--- src/rtl/tcam_lookup_ctrl_if.sv ---
// rtl/tcam_lookup_ctrl_if.sv - update, search and result channels of tcam_lookup_ctrl
interface tcam_lookup_ctrl_if #(
  parameter int AW    = 9,
  parameter int WIDTH = 36,
  parameter int TAG_W = 4
);
  logic             upd_valid;
  logic             upd_ready;
  logic [AW-1:0]    upd_addr;
  logic [WIDTH-1:0] upd_patt;
  logic [WIDTH-1:0] upd_mask;
  logic             srch_valid;
  logic             srch_ready;
  logic [WIDTH-1:0] srch_key;
  logic [TAG_W-1:0] srch_tag;
  logic             res_valid;
  logic             res_ready;
  logic             res_hit;
  logic [AW-1:0]    res_addr;
  logic [TAG_W-1:0] res_tag;

  modport master (
    output upd_valid, upd_addr, upd_patt, upd_mask,
    output srch_valid, srch_key, srch_tag,
    output res_ready,
    input  upd_ready, srch_ready,
    input  res_valid, res_hit, res_addr, res_tag
  );

  modport slave (
    input  upd_valid, upd_addr, upd_patt, upd_mask,
    input  srch_valid, srch_key, srch_tag,
    input  res_ready,
    output upd_ready, srch_ready,
    output res_valid, res_hit, res_addr, res_tag
  );
endinterface

--- src/rtl/tcam_lookup_ctrl.sv ---
// rtl/tcam_lookup_ctrl.sv - arbitrates rule updates and searches onto a TCAM port, returns tagged results in order
module tcam_lookup_ctrl #(
  parameter int  DEPTH     = 512,
  parameter int  WIDTH     = 36,
  parameter int  TAG_W     = 4,
  parameter int  RES_DEPTH = 4,
  localparam int AW        = $clog2(DEPTH)
) (
  input  logic             clk,
  input  logic             rst_n,
  tcam_lookup_ctrl_if.slave lk,
  output logic             tcam_wEn,
  output logic [AW-1:0]    tcam_wAddr,
  output logic [WIDTH-1:0] tcam_wPatt,
  output logic [WIDTH-1:0] tcam_wMask,
  output logic [WIDTH-1:0] tcam_mPatt,
  input  logic             tcam_match,
  input  logic [AW-1:0]    tcam_mAddr,
  output logic [15:0]      hit_cnt,
  output logic [15:0]      miss_cnt
);
  localparam int PW = $clog2(RES_DEPTH);
  localparam int CW = PW + 1;
  localparam int EW = 1 + AW + TAG_W;

  typedef enum logic {GR_SRCH = 1'b0, GR_UPD = 1'b1} grant_e;

  grant_e           last_grant, last_grant_nx;
  logic             srch_ok, srch_elig, upd_go, srch_go;
  logic             inflight;
  logic [TAG_W-1:0] tag_q;
  logic [EW-1:0]    fifo_mem [RES_DEPTH];
  logic [PW-1:0]    wr_ptr, rd_ptr;
  logic [CW-1:0]    fifo_count;
  logic             push, pop;
  logic [EW-1:0]    push_data;
  logic             head_hit;
  logic [AW-1:0]    head_addr;
  logic [TAG_W-1:0] head_tag;
  logic [AW-1:0]    waddr_q;
  logic [WIDTH-1:0] wpatt_q, wmask_q, mpatt_q;

  // A slot is reserved for the in-flight search so the FIFO can never overflow.
  assign srch_ok   = (fifo_count + CW'(inflight)) < CW'(RES_DEPTH);
  assign srch_elig = lk.srch_valid && srch_ok;

  always_ff @(posedge clk or negedge rst_n) begin
    if (!rst_n) last_grant <= GR_SRCH;
    else        last_grant <= last_grant_nx;
  end

  // Readies are "would be granted if valid", so neither depends on its own valid.
  always_comb begin
    last_grant_nx = last_grant;
    lk.upd_ready  = 1'b0;
    lk.srch_ready = 1'b0;
    if (rst_n) begin
      lk.upd_ready  = !srch_elig || (last_grant == GR_SRCH);
      lk.srch_ready = srch_ok && (!lk.upd_valid || (last_grant == GR_UPD));
    end
    upd_go  = lk.upd_valid && lk.upd_ready;
    srch_go = lk.srch_valid && lk.srch_ready;
    if (upd_go)       last_grant_nx = GR_UPD;
    else if (srch_go) last_grant_nx = GR_SRCH;
  end

  assign tcam_wEn   = upd_go;
  assign tcam_wAddr = upd_go ? lk.upd_addr : waddr_q;
  assign tcam_wPatt = upd_go ? lk.upd_patt : wpatt_q;
  assign tcam_wMask = upd_go ? lk.upd_mask : wmask_q;
  assign tcam_mPatt = (upd_go || srch_go) ? lk.srch_key : mpatt_q;

  always_ff @(posedge clk or negedge rst_n) begin
    if (!rst_n) begin
      waddr_q  <= '0;
      wpatt_q  <= '0;
      wmask_q  <= '0;
      mpatt_q  <= '0;
      inflight <= 1'b0;
      tag_q    <= '0;
    end else begin
      if (upd_go) begin
        waddr_q <= lk.upd_addr;
        wpatt_q <= lk.upd_patt;
        wmask_q <= lk.upd_mask;
      end
      if (upd_go || srch_go) mpatt_q <= lk.srch_key;
      inflight <= srch_go;
      if (srch_go) tag_q <= lk.srch_tag;
    end
  end

  // The CAM answers one cycle after the search was presented.
  assign push      = inflight;
  assign push_data = {tcam_match, tcam_match ? tcam_mAddr : {AW{1'b0}}, tag_q};
  assign pop       = lk.res_valid && lk.res_ready;

  always_ff @(posedge clk) begin
    if (push) fifo_mem[wr_ptr] <= push_data;
  end

  always_ff @(posedge clk or negedge rst_n) begin
    if (!rst_n) begin
      wr_ptr     <= '0;
      rd_ptr     <= '0;
      fifo_count <= '0;
    end else begin
      if (push) wr_ptr <= wr_ptr + PW'(1);
      if (pop)  rd_ptr <= rd_ptr + PW'(1);
      case ({push, pop})
        2'b10:   fifo_count <= fifo_count + CW'(1);
        2'b01:   fifo_count <= fifo_count - CW'(1);
        default: fifo_count <= fifo_count;
      endcase
    end
  end

  assign {head_hit, head_addr, head_tag} = fifo_mem[rd_ptr];
  assign lk.res_valid = (fifo_count != '0);
  assign lk.res_hit   = lk.res_valid && head_hit;
  assign lk.res_addr  = lk.res_valid ? head_addr : '0;
  assign lk.res_tag   = lk.res_valid ? head_tag : '0;

  always_ff @(posedge clk or negedge rst_n) begin
    if (!rst_n) begin
      hit_cnt  <= '0;
      miss_cnt <= '0;
    end else if (push) begin
      if (tcam_match) begin
        if (hit_cnt != 16'hFFFF) hit_cnt <= hit_cnt + 16'd1;
      end else begin
        if (miss_cnt != 16'hFFFF) miss_cnt <= miss_cnt + 16'd1;
      end
    end
  end
endmodule

--- src/flat_wrapper.sv ---
// flat-port wrapper written by rule: the top's interface ports become plain ports
module tcam_lookup_ctrl_flat 
#(
  parameter int  DEPTH     = 512,
  parameter int  WIDTH     = 36,
  parameter int  TAG_W     = 4,
  parameter int  RES_DEPTH = 4,
  localparam int AW        = $clog2(DEPTH)
)
  (clk, rst_n, tcam_wEn, tcam_wAddr, tcam_wPatt, tcam_wMask, tcam_mPatt, tcam_match, tcam_mAddr, hit_cnt, miss_cnt, lk_upd_valid, lk_upd_addr, lk_upd_patt, lk_upd_mask, lk_srch_valid, lk_srch_key, lk_srch_tag, lk_res_ready, lk_upd_ready, lk_srch_ready, lk_res_valid, lk_res_hit, lk_res_addr, lk_res_tag);
  tcam_lookup_ctrl_if #(.AW((9)), .WIDTH(WIDTH), .TAG_W(TAG_W)) lk_i ();
  input  logic clk;
  input  logic rst_n;
  output logic tcam_wEn;
  output logic [AW-1:0] tcam_wAddr;
  output logic [WIDTH-1:0] tcam_wPatt;
  output logic [WIDTH-1:0] tcam_wMask;
  output logic [WIDTH-1:0] tcam_mPatt;
  input  logic tcam_match;
  input  logic [AW-1:0] tcam_mAddr;
  output logic [15:0] hit_cnt;
  output logic [15:0] miss_cnt;
  input wire logic [$bits(lk_i.upd_valid)-1:0] lk_upd_valid;
  input wire logic [$bits(lk_i.upd_addr)-1:0] lk_upd_addr;
  input wire logic [$bits(lk_i.upd_patt)-1:0] lk_upd_patt;
  input wire logic [$bits(lk_i.upd_mask)-1:0] lk_upd_mask;
  input wire logic [$bits(lk_i.srch_valid)-1:0] lk_srch_valid;
  input wire logic [$bits(lk_i.srch_key)-1:0] lk_srch_key;
  input wire logic [$bits(lk_i.srch_tag)-1:0] lk_srch_tag;
  input wire logic [$bits(lk_i.res_ready)-1:0] lk_res_ready;
  output wire logic [$bits(lk_i.upd_ready)-1:0] lk_upd_ready;
  output wire logic [$bits(lk_i.srch_ready)-1:0] lk_srch_ready;
  output wire logic [$bits(lk_i.res_valid)-1:0] lk_res_valid;
  output wire logic [$bits(lk_i.res_hit)-1:0] lk_res_hit;
  output wire logic [$bits(lk_i.res_addr)-1:0] lk_res_addr;
  output wire logic [$bits(lk_i.res_tag)-1:0] lk_res_tag;
  assign lk_i.upd_valid = lk_upd_valid;
  assign lk_i.upd_addr = lk_upd_addr;
  assign lk_i.upd_patt = lk_upd_patt;
  assign lk_i.upd_mask = lk_upd_mask;
  assign lk_i.srch_valid = lk_srch_valid;
  assign lk_i.srch_key = lk_srch_key;
  assign lk_i.srch_tag = lk_srch_tag;
  assign lk_i.res_ready = lk_res_ready;
  assign lk_upd_ready = lk_i.upd_ready;
  assign lk_srch_ready = lk_i.srch_ready;
  assign lk_res_valid = lk_i.res_valid;
  assign lk_res_hit = lk_i.res_hit;
  assign lk_res_addr = lk_i.res_addr;
  assign lk_res_tag = lk_i.res_tag;
  tcam_lookup_ctrl #(.DEPTH(DEPTH), .WIDTH(WIDTH), .TAG_W(TAG_W), .RES_DEPTH(RES_DEPTH)) u_core (.clk(clk), .rst_n(rst_n), .lk(lk_i), .tcam_wEn(tcam_wEn), .tcam_wAddr(tcam_wAddr), .tcam_wPatt(tcam_wPatt), .tcam_wMask(tcam_wMask), .tcam_mPatt(tcam_mPatt), .tcam_match(tcam_match), .tcam_mAddr(tcam_mAddr), .hit_cnt(hit_cnt), .miss_cnt(miss_cnt));
endmodule
--- config.mk ---
export PLATFORM = ihp-sg13g2
export DESIGN_NAME = tcam_lookup_ctrl_flat
export DESIGN_NICKNAME = d
export VERILOG_FILES = /design/src/rtl/tcam_lookup_ctrl_if.sv /design/src/rtl/tcam_lookup_ctrl.sv /design/src/flat_wrapper.sv
export SDC_FILE = /design/constraint.sdc
export NUM_CORES = 1
export LEC_CHECK = 0
export CAP_MARGIN = 20
export CELL_PAD_IN_SITES_DETAIL_PLACEMENT = 1
export CELL_PAD_IN_SITES_GLOBAL_PLACEMENT = 1
export CORE_AREA = 20 20 214 217
export CTS_CLUSTER_DIAMETER = 80
export DETAILED_ROUTE_END_ITERATION = 12
export DIE_AREA = 0 0 234 237
export DONT_BUFFER_PORTS = 1
export HOLD_SLACK_MARGIN = 0.08
export PLACE_DENSITY = 0.8
export SYNTH_ARGS = -nofsm -noshare
export SYNTH_HDL_FRONTEND = slang
export SYNTH_SLANG_ARGS = --single-unit
--- constraint.sdc ---
create_clock -name clk -period 1.3 [get_ports clk]
set_clock_uncertainty 0.2 [all_clocks]
set_input_delay 0.13 -clock clk [delete_from_list [all_inputs] [get_ports clk]]
set_output_delay 0.13 -clock clk [all_outputs]
set_load 0.05 [all_outputs]
After elaboration in Yosys (flattened, before gate mapping)
Memories as Yosys holds them, arrays and structs flattened.
Index checks and enable logic that the tools add are counted.
Word-level totals
  bits in registers: 162
  RAM bits: 56
  output and inout port bits: 167
  word-level logic and storage cells: 57
  memories kept: 1
Cells by class
  add/subtract/negate cells: 7
  magnitude comparators: 1
  equal/unequal tests: 4
  multiplexer cells: 14
  bitwise operators: 2
  reduce and logical (&&, ||, !) cells: 16
Memories
  u_core.fifo_mem: words 4, width 14, rd ports 1, clocked after Yosys merged registers in 0, wr ports 1, RTL line tcam_lookup_ctrl.sv:32  | logic [EW-1:0] fifo_mem [RES_DEPTH];
Operators with widths (number)
  2-to-1 mux 36 bit: 3
  adder 16 x 1 -> 16 bit (second input constant): 2
  inequality test 16 bit (second input constant): 2
  2-to-1 mux 9 bit: 3
  logical AND 1 bit: 6
  2-to-1 mux 1 bit: 6
  case mux 3 bit (2 select lines): 1
  AND reduction 3 bit: 2
  adder 2 x 1 -> 2 bit (second input constant): 2
  2-to-1 mux 4 bit: 1
  nonzero test 2 bit: 2
  adder 3 x 1 -> 3 bit: 1
  adder 3 x 1 -> 3 bit (second input constant): 1
  logical OR 1 bit: 3
  less-than comparator 3 bit (second input constant): 1
  nonzero test 3 bit: 1
  subtractor 3 x 1 -> 3 bit (second input constant): 1
  == test 2 x 1 -> 1 bit (second input constant): 1
  == test 2 bit (second input constant): 1
  logical NOT 1 bit: 2
  NOT 1 bit: 2

Longest topological paths before layout
Gate-level depths: netlist of the first run.
  depth in word-level cells: 9
  gate-level depth with buffers: 8
  gate-level depth less buffers: 4

Worst setup path before layout of the first run
Ideal clock, no wire load.
  kind: register -> register
  from: register u_core.fifo_count[1]
  to: register u_core.waddr_q[0]
  arrival time: 1165 ps
  setup slack: -238 ps
  cell stages (with the launch flop): 9
  path buffers: 4
  clock period less this slack: 1538 ps
  cells stage by stage: dfrbpq_1 > buf_8 > nand3_1 > xnor2_1 > a21o_1 > buf_4 > buf_16 > buf_16 > mux2_1
Between the ends
  cells in the longest elaborated chain, start to end: 8
Ends and longest elaborated chain
  start: declaration: RTL line tcam_lookup_ctrl.sv:34  | logic [CW-1:0] fifo_count;
  start signal: assignment: RTL line tcam_lookup_ctrl.sv:111  | 2'b10: fifo_count <= fifo_count + CW'(1);
  start signal: assignment: RTL line tcam_lookup_ctrl.sv:112  | 2'b01: fifo_count <= fifo_count - CW'(1);
  start signal: assignment: RTL line tcam_lookup_ctrl.sv:113  | default: fifo_count <= fifo_count;
  adder 3 x 1 -> 3 bit: RTL line tcam_lookup_ctrl.sv:44  | assign srch_ok = (fifo_count + CW'(inflight)) < CW'(RES_DEPTH);
  less-than comparator 3 bit: RTL line tcam_lookup_ctrl.sv:44
  logical AND 1 bit: RTL line tcam_lookup_ctrl.sv:45  | assign srch_elig = lk.srch_valid && srch_ok;
  logical NOT 1 bit: RTL line tcam_lookup_ctrl.sv:58  | lk.upd_ready = !srch_elig || (last_grant == GR_SRCH);
  logical OR 1 bit: RTL line tcam_lookup_ctrl.sv:58
  2-to-1 mux 1 bit: RTL line tcam_lookup_ctrl.sv:57  | if (rst_n) begin
  logical AND 1 bit: RTL line tcam_lookup_ctrl.sv:61  | upd_go = lk.upd_valid && lk.upd_ready;
  2-to-1 mux 9 bit
  net tcam_wAddr[0]: RTL line flat_wrapper.sv:15  | output logic [AW-1:0] tcam_wAddr;
  end signal: assignment: RTL line tcam_lookup_ctrl.sv:83  | waddr_q <= lk.upd_addr;
  end: declaration: RTL line tcam_lookup_ctrl.sv:40  | logic [AW-1:0] waddr_q;
The timed path passes the listed nets, and every way through them passes these cells.
A chain may end at the register's enable or synchronous reset.

Final worst setup path of the first run
  from: register u_core.fifo_count[1]
  to: output tcam_mPatt[26]
Between the ends
  cells in the longest elaborated chain, start to end: 9
  elaborated cells between the ends (all ways): 12
Ends and longest elaborated chain
  adder 3 x 1 -> 3 bit (*): RTL line tcam_lookup_ctrl.sv:44
  less-than comparator 3 bit (*): RTL line tcam_lookup_ctrl.sv:44
  logical AND 1 bit: RTL line tcam_lookup_ctrl.sv:45
  logical NOT 1 bit: RTL line tcam_lookup_ctrl.sv:58
  logical OR 1 bit: RTL line tcam_lookup_ctrl.sv:58
  2-to-1 mux 1 bit: RTL line tcam_lookup_ctrl.sv:57
  logical AND 1 bit: RTL line tcam_lookup_ctrl.sv:61
  logical OR 1 bit (*): RTL line tcam_lookup_ctrl.sv:71  | assign tcam_mPatt = (upd_go || srch_go) ? lk.srch_key : mpatt_q;
  2-to-1 mux 36 bit (*): RTL line tcam_lookup_ctrl.sv:71
  end: declaration: RTL line flat_wrapper.sv:18  | output logic [WIDTH-1:0] tcam_mPatt;
Mark *: on every way between the ends. The rest lies on a longest branch, timed or not.

==> run_results.csv, run 1 <==
group,metric,value,unit
clock_network,cts_root_buf,"buf_8",
global_route,grt-ovfl-total,0,
timing,fmax,0.564,GHz
timing,holdWs,-0.246,ns
setup_path,worstSetupPathType,"flip-flop to output port",
place,port_buffers,0,
place,dpl.hpwl,28.5,mm
routing,routed-wl-metal3,19.6,mm
floorplan,top_level_ports,303,
synth,syn_avg_cell_area,25.3,um^2
synth,yosysUniqueCellTypes,34,
hold_path,hold_path_class,"input port to async pin",
setup_path,critPathArrivalTime,1.44,ns
timing,fin_ws,-0.473,ns
synth,yosysMostFrequentCell,"dfrbpq_1",
synth,yosys_warnings,1,
setup_path,worstRegToRegCells,8,
global_route,grt_start_max_net_pins,169,
floorplan,dieHeight,237,um
routing,route.metal4.wl,542,um
place,dpl_cell_area,18500,um^2
setup_path,cp.required,0.97,ns
synth,synthCells,671,
global_route,antenna_found_initial,0,
clock_network,clk_latency,0.29,ns
timing,fin_setup_tns,-76.69,ns
power,total_leakage_power,999,nW
power,power_density,1100,nW/um^2
routing,drt-initial-drc-count,450,
setup_path,cp_max_fo,7,
floorplan,die_x,234,um
routing,drc,0,
synth,synth_top_area_cell,"dfrbpq_1",
timing,slew_viol_final,0,
clock_network,numCtsBuffers,38,
routing,viasPerCell,6.50,
routing,drt-pass1-iter-count,4,
finish,final_cells,1039,
floorplan,tapCellCount,0,
clock_network,cts.sinks,218,
timing,worst_pin_slew,0.350,ns
clock_network,cts_htree_levels,3,
floorplan,start_util,0.455,
global_route,grt_pass1_wl,63.5,mm
synth,synth_top_flop_cell,"dfrbpq_1",
timing,drv_fanout,0,
routing,wl_per_cell,44.7,um
synth,synth_area,17000,um^2
synth,synth_top_area_share,0.629,
run_status,failed_checks,"negative hold slack, negative setup slack",
global_route,grt_pass1_vias,7128,
clock_network,path_clk_slew,0.03,ns
synth,synthTopCellsByCount,"dfrbpq_1, mux2_1, nand2_1, o21ai_1, and2_1",
finish,antennaDiodeCount,0,
floorplan,core,37300,um^2
routing,vias,6749,
routing,ant_nets,0,
finish,syn_to_final_growth,40.3,%
floorplan,num_rows,51,
synth,synthTopCellsByArea,"dfrbpq_1, mux2_1, mux4_1",
place,dp_cells,810,
synth,synth_seq_area_share,0.629,
timing,layout_worst_path_cycle_share,1.36,
finish,drive_above_1_share,0.320,
clock_network,clk_path_buf_depth,3,
routing,wl_metal2,26.2,mm
timing,final-setup-viol-count,316,
setup_path,end_kind,"output port",
global_route,grt_usage,0.103,
timing,rsz0062_at_grt,"yes",
finish,fin_util,0.639,
synth,ys_ff_latch,218,
finish,design_area,23800,um^2
job,drv_cap,0,
finish,nets,1170,
place,gp_congestion,0.681,
routing,drt-total-wl,46.4,mm
power,peakVddDrop,0.0142,V
floorplan,dieArea,55500,um^2
timing,period_needed,1.77,ns
run_status,status,"finished, violations left",
setup_path,critical_path.startpoint_type,"flip-flop",
timing,relSlewSlack,0.860,
timing,finalHoldViolCount,162,
clock_network,cts_tree,"done",
power,p_total,26.2,mW
==> metrics by stage <==
step / setup WS [ns] / hold WS (ns)
finish: -0.473 / -0.246
detailed placement: -0.247 / 0.0616
global route: -0.624 / -0.245
floorplan: -0.179 / 0.0270
CTS: -0.518 / -0.226
global placement: -0.225 / 0.0584
==> critical path, cell delays in order, from the launching register on <==
cell and delay [ns]:
dfrbpq_2 0.19, nand3_1 0.10, xnor2_1 0.13, buf_2 0.09, a22oi_1 0.07, buf_2 0.12, buf_8 0.10, buf_16 0.08
mux2_2 0.27
==> placed cells by master, fill, tap and decap left out, drive strengths merged <==
cell type    Yosys  routed
buf             40     217
or3              1       1
or2              4       4
dlygate4sd3      0     134
nor2b            5       5
nor3             8       8
xnor2           14      14
o21ai           41      41
and3             3       3
inv             11      13
nor2            11      11
nand4            7       7
a22oi            1       1
mux2           145     145
mux4            14      14
nand3           14      14
tiehi            1      56
a21oi           18      18
a221oi           1       1
dfrbpq         218     218
xor2             7       7
nor4             9       9
nand2           64      64
a21o             4       4
and4             2       2
and2            20      20
nand2b           8       8
==> layer usage <==
metal	vias to the layer above	GRT usage	part of all wire
Metal5	-	0	0.00015
Metal4	2	0.00136	0.012
Metal3	93	0.158	0.42
Metal2	3430	0.267	0.57
Metal1	3224	-	-
==> worst paths after layout <==
check	to	startpoint	slack [ns]
worst max-delay path	tcam_mPatt[26]	u_core.fifo_count[1]$_DFFE_PN0P_	-0.47
worst min-delay path	u_core.wpatt_q[30]$_DFF_PN0_	rst_n	-0.25
worst max register to register	u_core.mpatt_q[26]$_DFF_PN0_	u_core.fifo_count[1]$_DFFE_PN0P_	-0.21
worst min register to register	u_core.fifo_mem[1][5]$_DFFE_PP_	u_core.fifo_mem[1][5]$_DFFE_PP_	0.09
max in group asynchronous	u_core.rd_ptr[0]$_DFFE_PN0P_	rst_n	0.97
min in group clk	u_core.fifo_mem[1][5]$_DFFE_PP_	u_core.fifo_mem[1][5]$_DFFE_PP_	0.09
==> final cells by class <==
cell class | count | area [um^2]
Timing Repair Buffer | 308 | 5010
Fill cell | 1949 | 13500
Clock buffer | 43 | 1730
Inverter | 11 | 65.3
Sequential cell | 218 | 10700
Tie cell | 56 | 406
Multi-Input combinational cell | 401 | 5860
Clock inverter | 2 | 16.3
==> sequential cells by signal, indices dropped and copies added (netlist names), 2 cells and up <==
signal,count
u_core.hit_cnt,16
u_core.tag_q,4
u_core.fifo_mem,56
u_core.waddr_q,9
u_core.mpatt_q,36
u_core.rd_ptr,2
u_core.wr_ptr,2
u_core.fifo_count,3
u_core.wmask_q,36
u_core.miss_cnt,16
u_core.wpatt_q,36
==> power breakdown <==
group          total, mW  switching, mW  internal, mW
sequential          12.4          0.740          11.7
combinational       7.39           4.27          3.12
clock               6.37           2.12          4.25
==> kinds of logic (layout without fill, tap and decap cells) <==
logic type      after synthesis  in the layout  share of synthesized area
simple gates                156            156                     0.0816
buf+inv                      51            364                     0.0480
other cells                   1             56                   0.000428
mux                         159            159                      0.187
compound gates               65             65                     0.0360
xor+xnor                     21             21                     0.0180
flops                       218            218                      0.629
==> repair_timing <==
| action | CTS | global route |
|---|---|---|
| setup buffers | 11 | 36 |
| gates resized for setup | 26 | 93 |
| endpoints found under the setup margin | 331 | 331 |
| pin swaps | 17 | 32 |
| hold buffers | 134 | 1 |
| hold endpoints to repair | 353 | 160 |
No activity file was read; power rests on OpenSTA's default activity.
==> run 2, diff against run 1 <==
- PLACE_DENSITY: 0.8 -> 0.78
==> run 2 against run 1 <==
Effect of this change:
- the run still ends with negative hold slack, negative setup slack unresolved
- count of clock-buffer cells in the layout decreased by 8
- combinational power decreased by 2%
- critical path depth unchanged
- non-clock buffer count increased by 4
- register-to-register slack improved by 0.02 ns
- via count decreased by 3.2%
- largest cell class unchanged
==> run_results.csv, run 2 (synthesis gave the netlist of run 1 again) <==
group,metric,value,unit
setup_path,critical_path.startpoint_type,"flip-flop",
place,gp_congestion,0.664,
setup_path,worstSetupPathType,"flip-flop to output port",
run_status,failed_checks,"negative hold slack, negative setup slack",
clock_network,cts_root_buf,"buf_8",
timing,drv_fanout,0,
place,preCtsSetupSlack,-0.407,ns
setup_path,path_buf_inv,4,
power,seqPwrFrac,0.492,
finish,mostFrequentLayoutCell,"dfrbpq_1",
floorplan,dieArea,55500,um^2
power,total_leakage_power,1020,nW
routing,viasPerCell,6.33,
floorplan,core,37300,um^2
timing,worst_pin_slew,0.317,ns
clock_network,clk_path_buf_depth,3,
setup_path,cp_max_fo,8,
global_route,grt_pass1_vias,7106,
power,p_sw,6.78,mW
clock_network,numCtsBuffers,33,
floorplan,die_x,234,um
place,dpl.hpwl,28.6,mm
finish,top_register,"u_core.fifo_mem",
global_route,grt_pass1_wl,62.3,mm
setup_path,crit_family,"buffers and inverters",
timing,holdWs,-0.253,ns
routing,drt-initial-drc-count,356,
setup_path,path_cells,"nand3_1, xnor2_1, a21o_1, buf_8, buf_16, buf_16, buf_16, mux2_2",
finish,antennaDiodeCount,0,
clock_network,cts_htree_levels,2,
finish,drive_above_1_share,0.288,
global_route,grt_usage,0.101,
power,peakVddDrop,0.0193,V
floorplan,start_util,0.455,
clock_network,cts_tree,"done",
routing,drt-pass1-iter-count,4,
routing,vias,6536,
power,combinationalPowerShare,0.290,
clock_network,cts.sinks,218,
setup_path,crit_start,"u_core.inflight$_DFF_PN0_",
finish,largest_reg_flops,56,
timing,layout_worst_path_cycle_share,1.36,
job,drv_cap,0,
floorplan,tapCellCount,0,
hold_path,hold_path_class,"input port to async pin",
global_route,antenna_found_initial,1,
power,p_int,18.3,mW
timing,fin_ws,-0.468,ns
timing,fin_setup_tns,-72.90,ns
routing,ant_nets,0,
global_route,grt_start_max_net_pins,169,
finish,nets,1169,
timing,rsz0062_at_grt,"yes",
routing,wl_per_cell,42.7,um
floorplan,dieHeight,237,um
setup_path,cp_slowest_cell,"mux2_2",
setup_path,regToRegStartpoint,"u_core.inflight$_DFF_PN0_",
timing,period_needed,1.77,ns
routing,drt-total-wl,44.1,mm
place,port_buffers,0,
setup_path,end_kind,"output port",
floorplan,num_rows,51,
finish,syn_to_final_growth,38.0,%
floorplan,top_level_ports,303,
finish,n_fill_cell,1962,
power,power_density,1070,nW/um^2
power,swShare,0.271,
setup_path,cp.required,0.97,ns
timing,finalHoldViolCount,162,
global_route,grt-ovfl-total,0,
setup_path,cpPeakStageDelay,0.27,ns
finish,fin_util,0.628,
timing,fmax,0.566,GHz
finish,final_cell_mix,"dfrbpq_1, dlygate4sd3_1, mux2_2",
run_status,status,"finished, violations left",
power,p_total,25.0,mW
clock_network,clk_latency,0.30,ns
routing,drc,0,
clock_network,path_clk_slew,0.03,ns
setup_path,critPathArrivalTime,1.44,ns
timing,final-setup-viol-count,268,
timing,slew_viol_final,0,
timing,relSlewSlack,0.874,
setup_path,crit_top_cell,"buf_16",
power,pwr-share-clk,0.218,
-- run 2: cell types whose count changed in the layout (fill, tap and decap cells not counted), sizes merged --
| cell | change |
|---|---|
| buf | -7 |
| dlygate4sd3 | +2 |
| inv | -2 |
| dlygate4sd2 | +1 |
-- run 2: layout make-up --
class,instances,area [um^2],share of cell area
clock buffer,35,1440,0.0613
multi-input combinational,401,5780,0.247
inverter,11,72.6,0.00310
tie,56,406,0.0174
sequential,218,10700,0.458
timing repair buffer,312,4990,0.213
-- run 2: through the flow --
stage | area [um^2] | instances | hold WS (ns)
6_report | 23400 | 1033 | -0.253
5_1_grt | 23400 | 1033 | -0.252
4_1_cts | 22800 | 1005 | -0.234
3_5_place_dp | 18700 | 822 | 0.0640
3_3_place_gp | 18700 | 820 | 0.0640
2_1_floorplan | 17700 | 726 | 0.0270
-- run 2: path summary, 6_finish.rpt --
| path | endpoint | slack, ns | cells past startpoint |
|---|---|---|---|
| worst max-delay path | tcam_wAddr[5] | -0.47 | 8 |
| worst min-delay path | u_core.wpatt_q[32]$_DFF_PN0_ | -0.25 | 0 |
| worst max register to register | u_core.waddr_q[5]$_DFF_PN0_ | -0.19 | 8 |
| worst min register to register | u_core.fifo_mem[0][8]$_DFFE_PP_ | 0.08 | 2 |
| max in group asynchronous | u_core.hit_cnt[1]$_DFFE_PN0P_ | 1.02 | 0 |
| min in group clk | u_core.inflight$_DFF_PN0_ | 0.03 | 2 |
-- run 2: power groups by stage --
stage / combinational, mW / sequential, mW / clock [mW]
after floorplan: 4.73 / 12.4 / 0
after global placement: 6.49 / 12.2 / 0
after detailed placement: 6.68 / 12.3 / 0
after CTS: 7.10 / 12.3 / 5.45
after global routing: 7.63 / 12.5 / 5.73
final: 7.26 / 12.3 / 5.45
-- run 2: what timing repair did --
action,4_1_cts,5_1_grt
cloned,0,0
hold buffers,136,1
setup endpoints to repair,334,335
setup buffers,13,27
endpoints found under the hold margin,354,126
pin swaps,14,12
resized for setup,47,48
-- run 2: routing by layer --
metal	share of wire	GRT usage	routed length (um)
Metal3	0.43	0.153	19000
Metal4	0.016	0.00112	706
Metal2	0.55	0.261	24300
Metal5	0.00052	0	23
==> run 3, diff against run 2 <==
- SETUP_SLACK_MARGIN: not set -> 0.15
==> run 3 against run 2 <==
Effect of this change:
- sequential share of layout area grew 0.16 points
- the flow still finishes with violations (negative hold slack, negative setup slack)
- count of clock-buffer cells in the layout decreased by 1
- total power about the same
- register-to-register slack worse by 0.07 ns
- largest power group unchanged
- non-clock buffer count decreased by 20
- setup slack worse by 0.052 ns
- combinational power fell by 2%
==> run_results.csv, run 3 (synthesis gave the netlist of run 1 again) <==
group,metric,value,unit
place,dpl.hpwl,28.6,mm
place,gp_congestion,0.665,
clock_network,cts_tree,"done",
power,power_density,1070,nW/um^2
global_route,grt_use_metal3,0.156,
finish,drive_above_1_share,0.318,
setup_path,worstSetupPathType,"flip-flop to output port",
clock_network,path_clk_slew,0.03,ns
setup_path,critical_path.startpoint_type,"flip-flop",
global_route,grt_start_max_net_pins,169,
floorplan,dieHeight,237,um
floorplan,start_util,0.455,
setup_path,path_buf_inv,4,
floorplan,top_level_ports,303,
floorplan,tapCellCount,0,
finish,nets,1149,
run_status,failed_checks,"negative hold slack, negative setup slack",
finish,syn_to_final_growth,37.5,%
global_route,grt_usage,0.100,
clock_network,cts.sinks,218,
power,swShare,0.275,
routing,vias,6493,
global_route,busiest_layer,"Metal2",
routing,drc,0,
finish,final_cell_mix,"dfrbpq_1, dlygate4sd3_1, mux2_2",
finish,multiInputGateArea,5880,um^2
floorplan,dieArea,55500,um^2
finish,fin_util,0.626,
setup_path,end_kind,"output port",
setup_path,path_cells,"nand3_1, xnor2_1, a21o_1, buf_8, buf_16, buf_16, buf_1, mux2_2",
global_route,use_metal2,0.256,
clock_network,cts_root_buf,"buf_8",
timing,final-setup-viol-count,267,
clock_network,clk_latency,0.30,ns
timing,slew_viol_final,0,
timing,drv_fanout,0,
power,pwr-share-clk,0.218,
floorplan,die_x,234,um
setup_path,crit_family,"buffers and inverters",
routing,ant_nets,0,
power,p_sw,6.87,mW
global_route,grt_pass1_vias,7089,
clock_network,cts_hold_buf,134,
timing,worst_pin_slew,0.323,ns
global_route,grt_pass1_wl,62.1,mm
timing,period_needed,1.82,ns
run_status,status,"finished, violations left",
timing,holdWs,-0.247,ns
finish,mostFrequentLayoutCell,"dfrbpq_1",
clock_network,clk_path_buf_depth,3,
clock_network,numCtsBuffers,33,
timing,rsz0062_at_grt,"yes",
power,total_leakage_power,1020,nW
timing,fmax,0.549,GHz
global_route,antenna_found_initial,2,
power,p_int,18.2,mW
timing,relSlewSlack,0.871,
timing,layout_worst_path_cycle_share,1.40,
setup_path,critPathArrivalTime,1.49,ns
routing,drt-total-wl,45.4,mm
clock_network,cts_htree_levels,2,
finish,n_fill_cell,1965,
setup_path,cpPeakStageDelay,0.28,ns
routing,wl_per_cell,44.8,um
job,drv_cap,0,
finish,register_area,10700,um^2
finish,top_register,"u_core.fifo_mem",
global_route,grt_use_metal4,0.000320,
setup_path,cp_max_fo,7,
routing,drt-initial-drc-count,457,
floorplan,core,37300,um^2
timing,finalHoldViolCount,162,
floorplan,num_rows,51,
global_route,grt-ovfl-total,0,
setup_path,cp_slowest_cell,"mux2_2",
power,peakVddDrop,0.0171,V
hold_path,hold_path_class,"input port to async pin",
power,seqPwrFrac,0.497,
routing,viasPerCell,6.41,
setup_path,crit_top_cell,"buf_16",
finish,largest_reg_flops,56,
place,port_buffers,0,
timing,fin_ws,-0.520,ns
power,combinationalPowerShare,0.285,
routing,drt-pass1-iter-count,4,
setup_path,cp.required,0.97,ns
==> run 3: changes by cell type in the layout (fill, tap and decap cells not counted), sizes merged <==
cell	change
antennanp	+1
dlygate4sd3	-3
buf	-18
==> run 3: what timing repair did <==
item	4_1_cts	5_1_grt
pin swaps	19	14
setup buffers	18	16
setup endpoints to repair	347	350
endpoints found under the hold margin	347	110
gates resized for setup	74	37
==> run 3: path summary, 6_finish.rpt <==
kind                                                  from                         endpoint  slack (ns)  depth (start not counted)
setup / recovery                 u_core.inflight$_DFF_PN0_                    tcam_wMask[6]       -0.52                          8
hold reg to reg            u_core.fifo_mem[3][6]$_DFFE_PP_  u_core.fifo_mem[3][6]$_DFFE_PP_        0.08                          2
setup reg to reg                 u_core.inflight$_DFF_PN0_      u_core.tag_q[1]$_DFFE_PN0P_       -0.26                          9
hold / removal                                       rst_n     u_core.wpatt_q[12]$_DFF_PN0_       -0.25                          0
max in group asynchronous                            rst_n      u_core.tag_q[1]$_DFFE_PN0P_        1.06                          0
min in group clk                                     rst_n        u_core.inflight$_DFF_PN0_           0                          2
==> run 3: power groups by stage <==
stage	sequential [mW]	combinational [mW]	clock (mW)
2_1_floorplan	12.4	4.83	0
3_3_place_gp	12.3	6.07	0
3_5_place_dp	12.4	6.23	0
4_1_cts	12.4	6.88	5.44
5_1_grt	12.6	7.47	5.75
6_report	12.4	7.14	5.46
==> run 3: final cells by class <==
type                    count  share of cell area
repair buffers            292               0.207
clock buffers              34              0.0614
diodes                      1            0.000233
multi-input cells         401               0.252
flip-flops and latches    218               0.460
tie cells                  56              0.0174
inverters                  11             0.00264
==> run 3: metal layers <==
metal | up-vias | wire [um]
Metal1 | 3165 | -
Metal2 | 3227 | 25000
Metal3 | 99 | 19500
Metal4 | 2 | 829
Metal5 | - | 1
==> run 3: stage by stage <==
step	setup TNS, ns	power, mW	setup slack (ns)	area [um^2]	cells
2_1_floorplan	-31.74	17.2	-0.178	17900	726
3_3_place_gp	-35.03	18.4	-0.221	18500	806
3_5_place_dp	-47.13	18.6	-0.430	18500	807
4_1_cts	-87.91	24.7	-0.528	22900	993
5_1_grt	-106.26	25.8	-0.647	23300	1013
6_report	-77.05	25.0	-0.520	23300	1013
==> run 3: worst register-to-register path, stage by stage (launching register included) <==
cell,delay [ns]
dfrbpq_1,0.18
nand3_1,0.09
xnor2_1,0.12
buf_2,0.11
buf_1,0.07
buf_1,0.06
buf_2,0.08
buf_1,0.07
and4_2,0.26
mux2_1,0.20
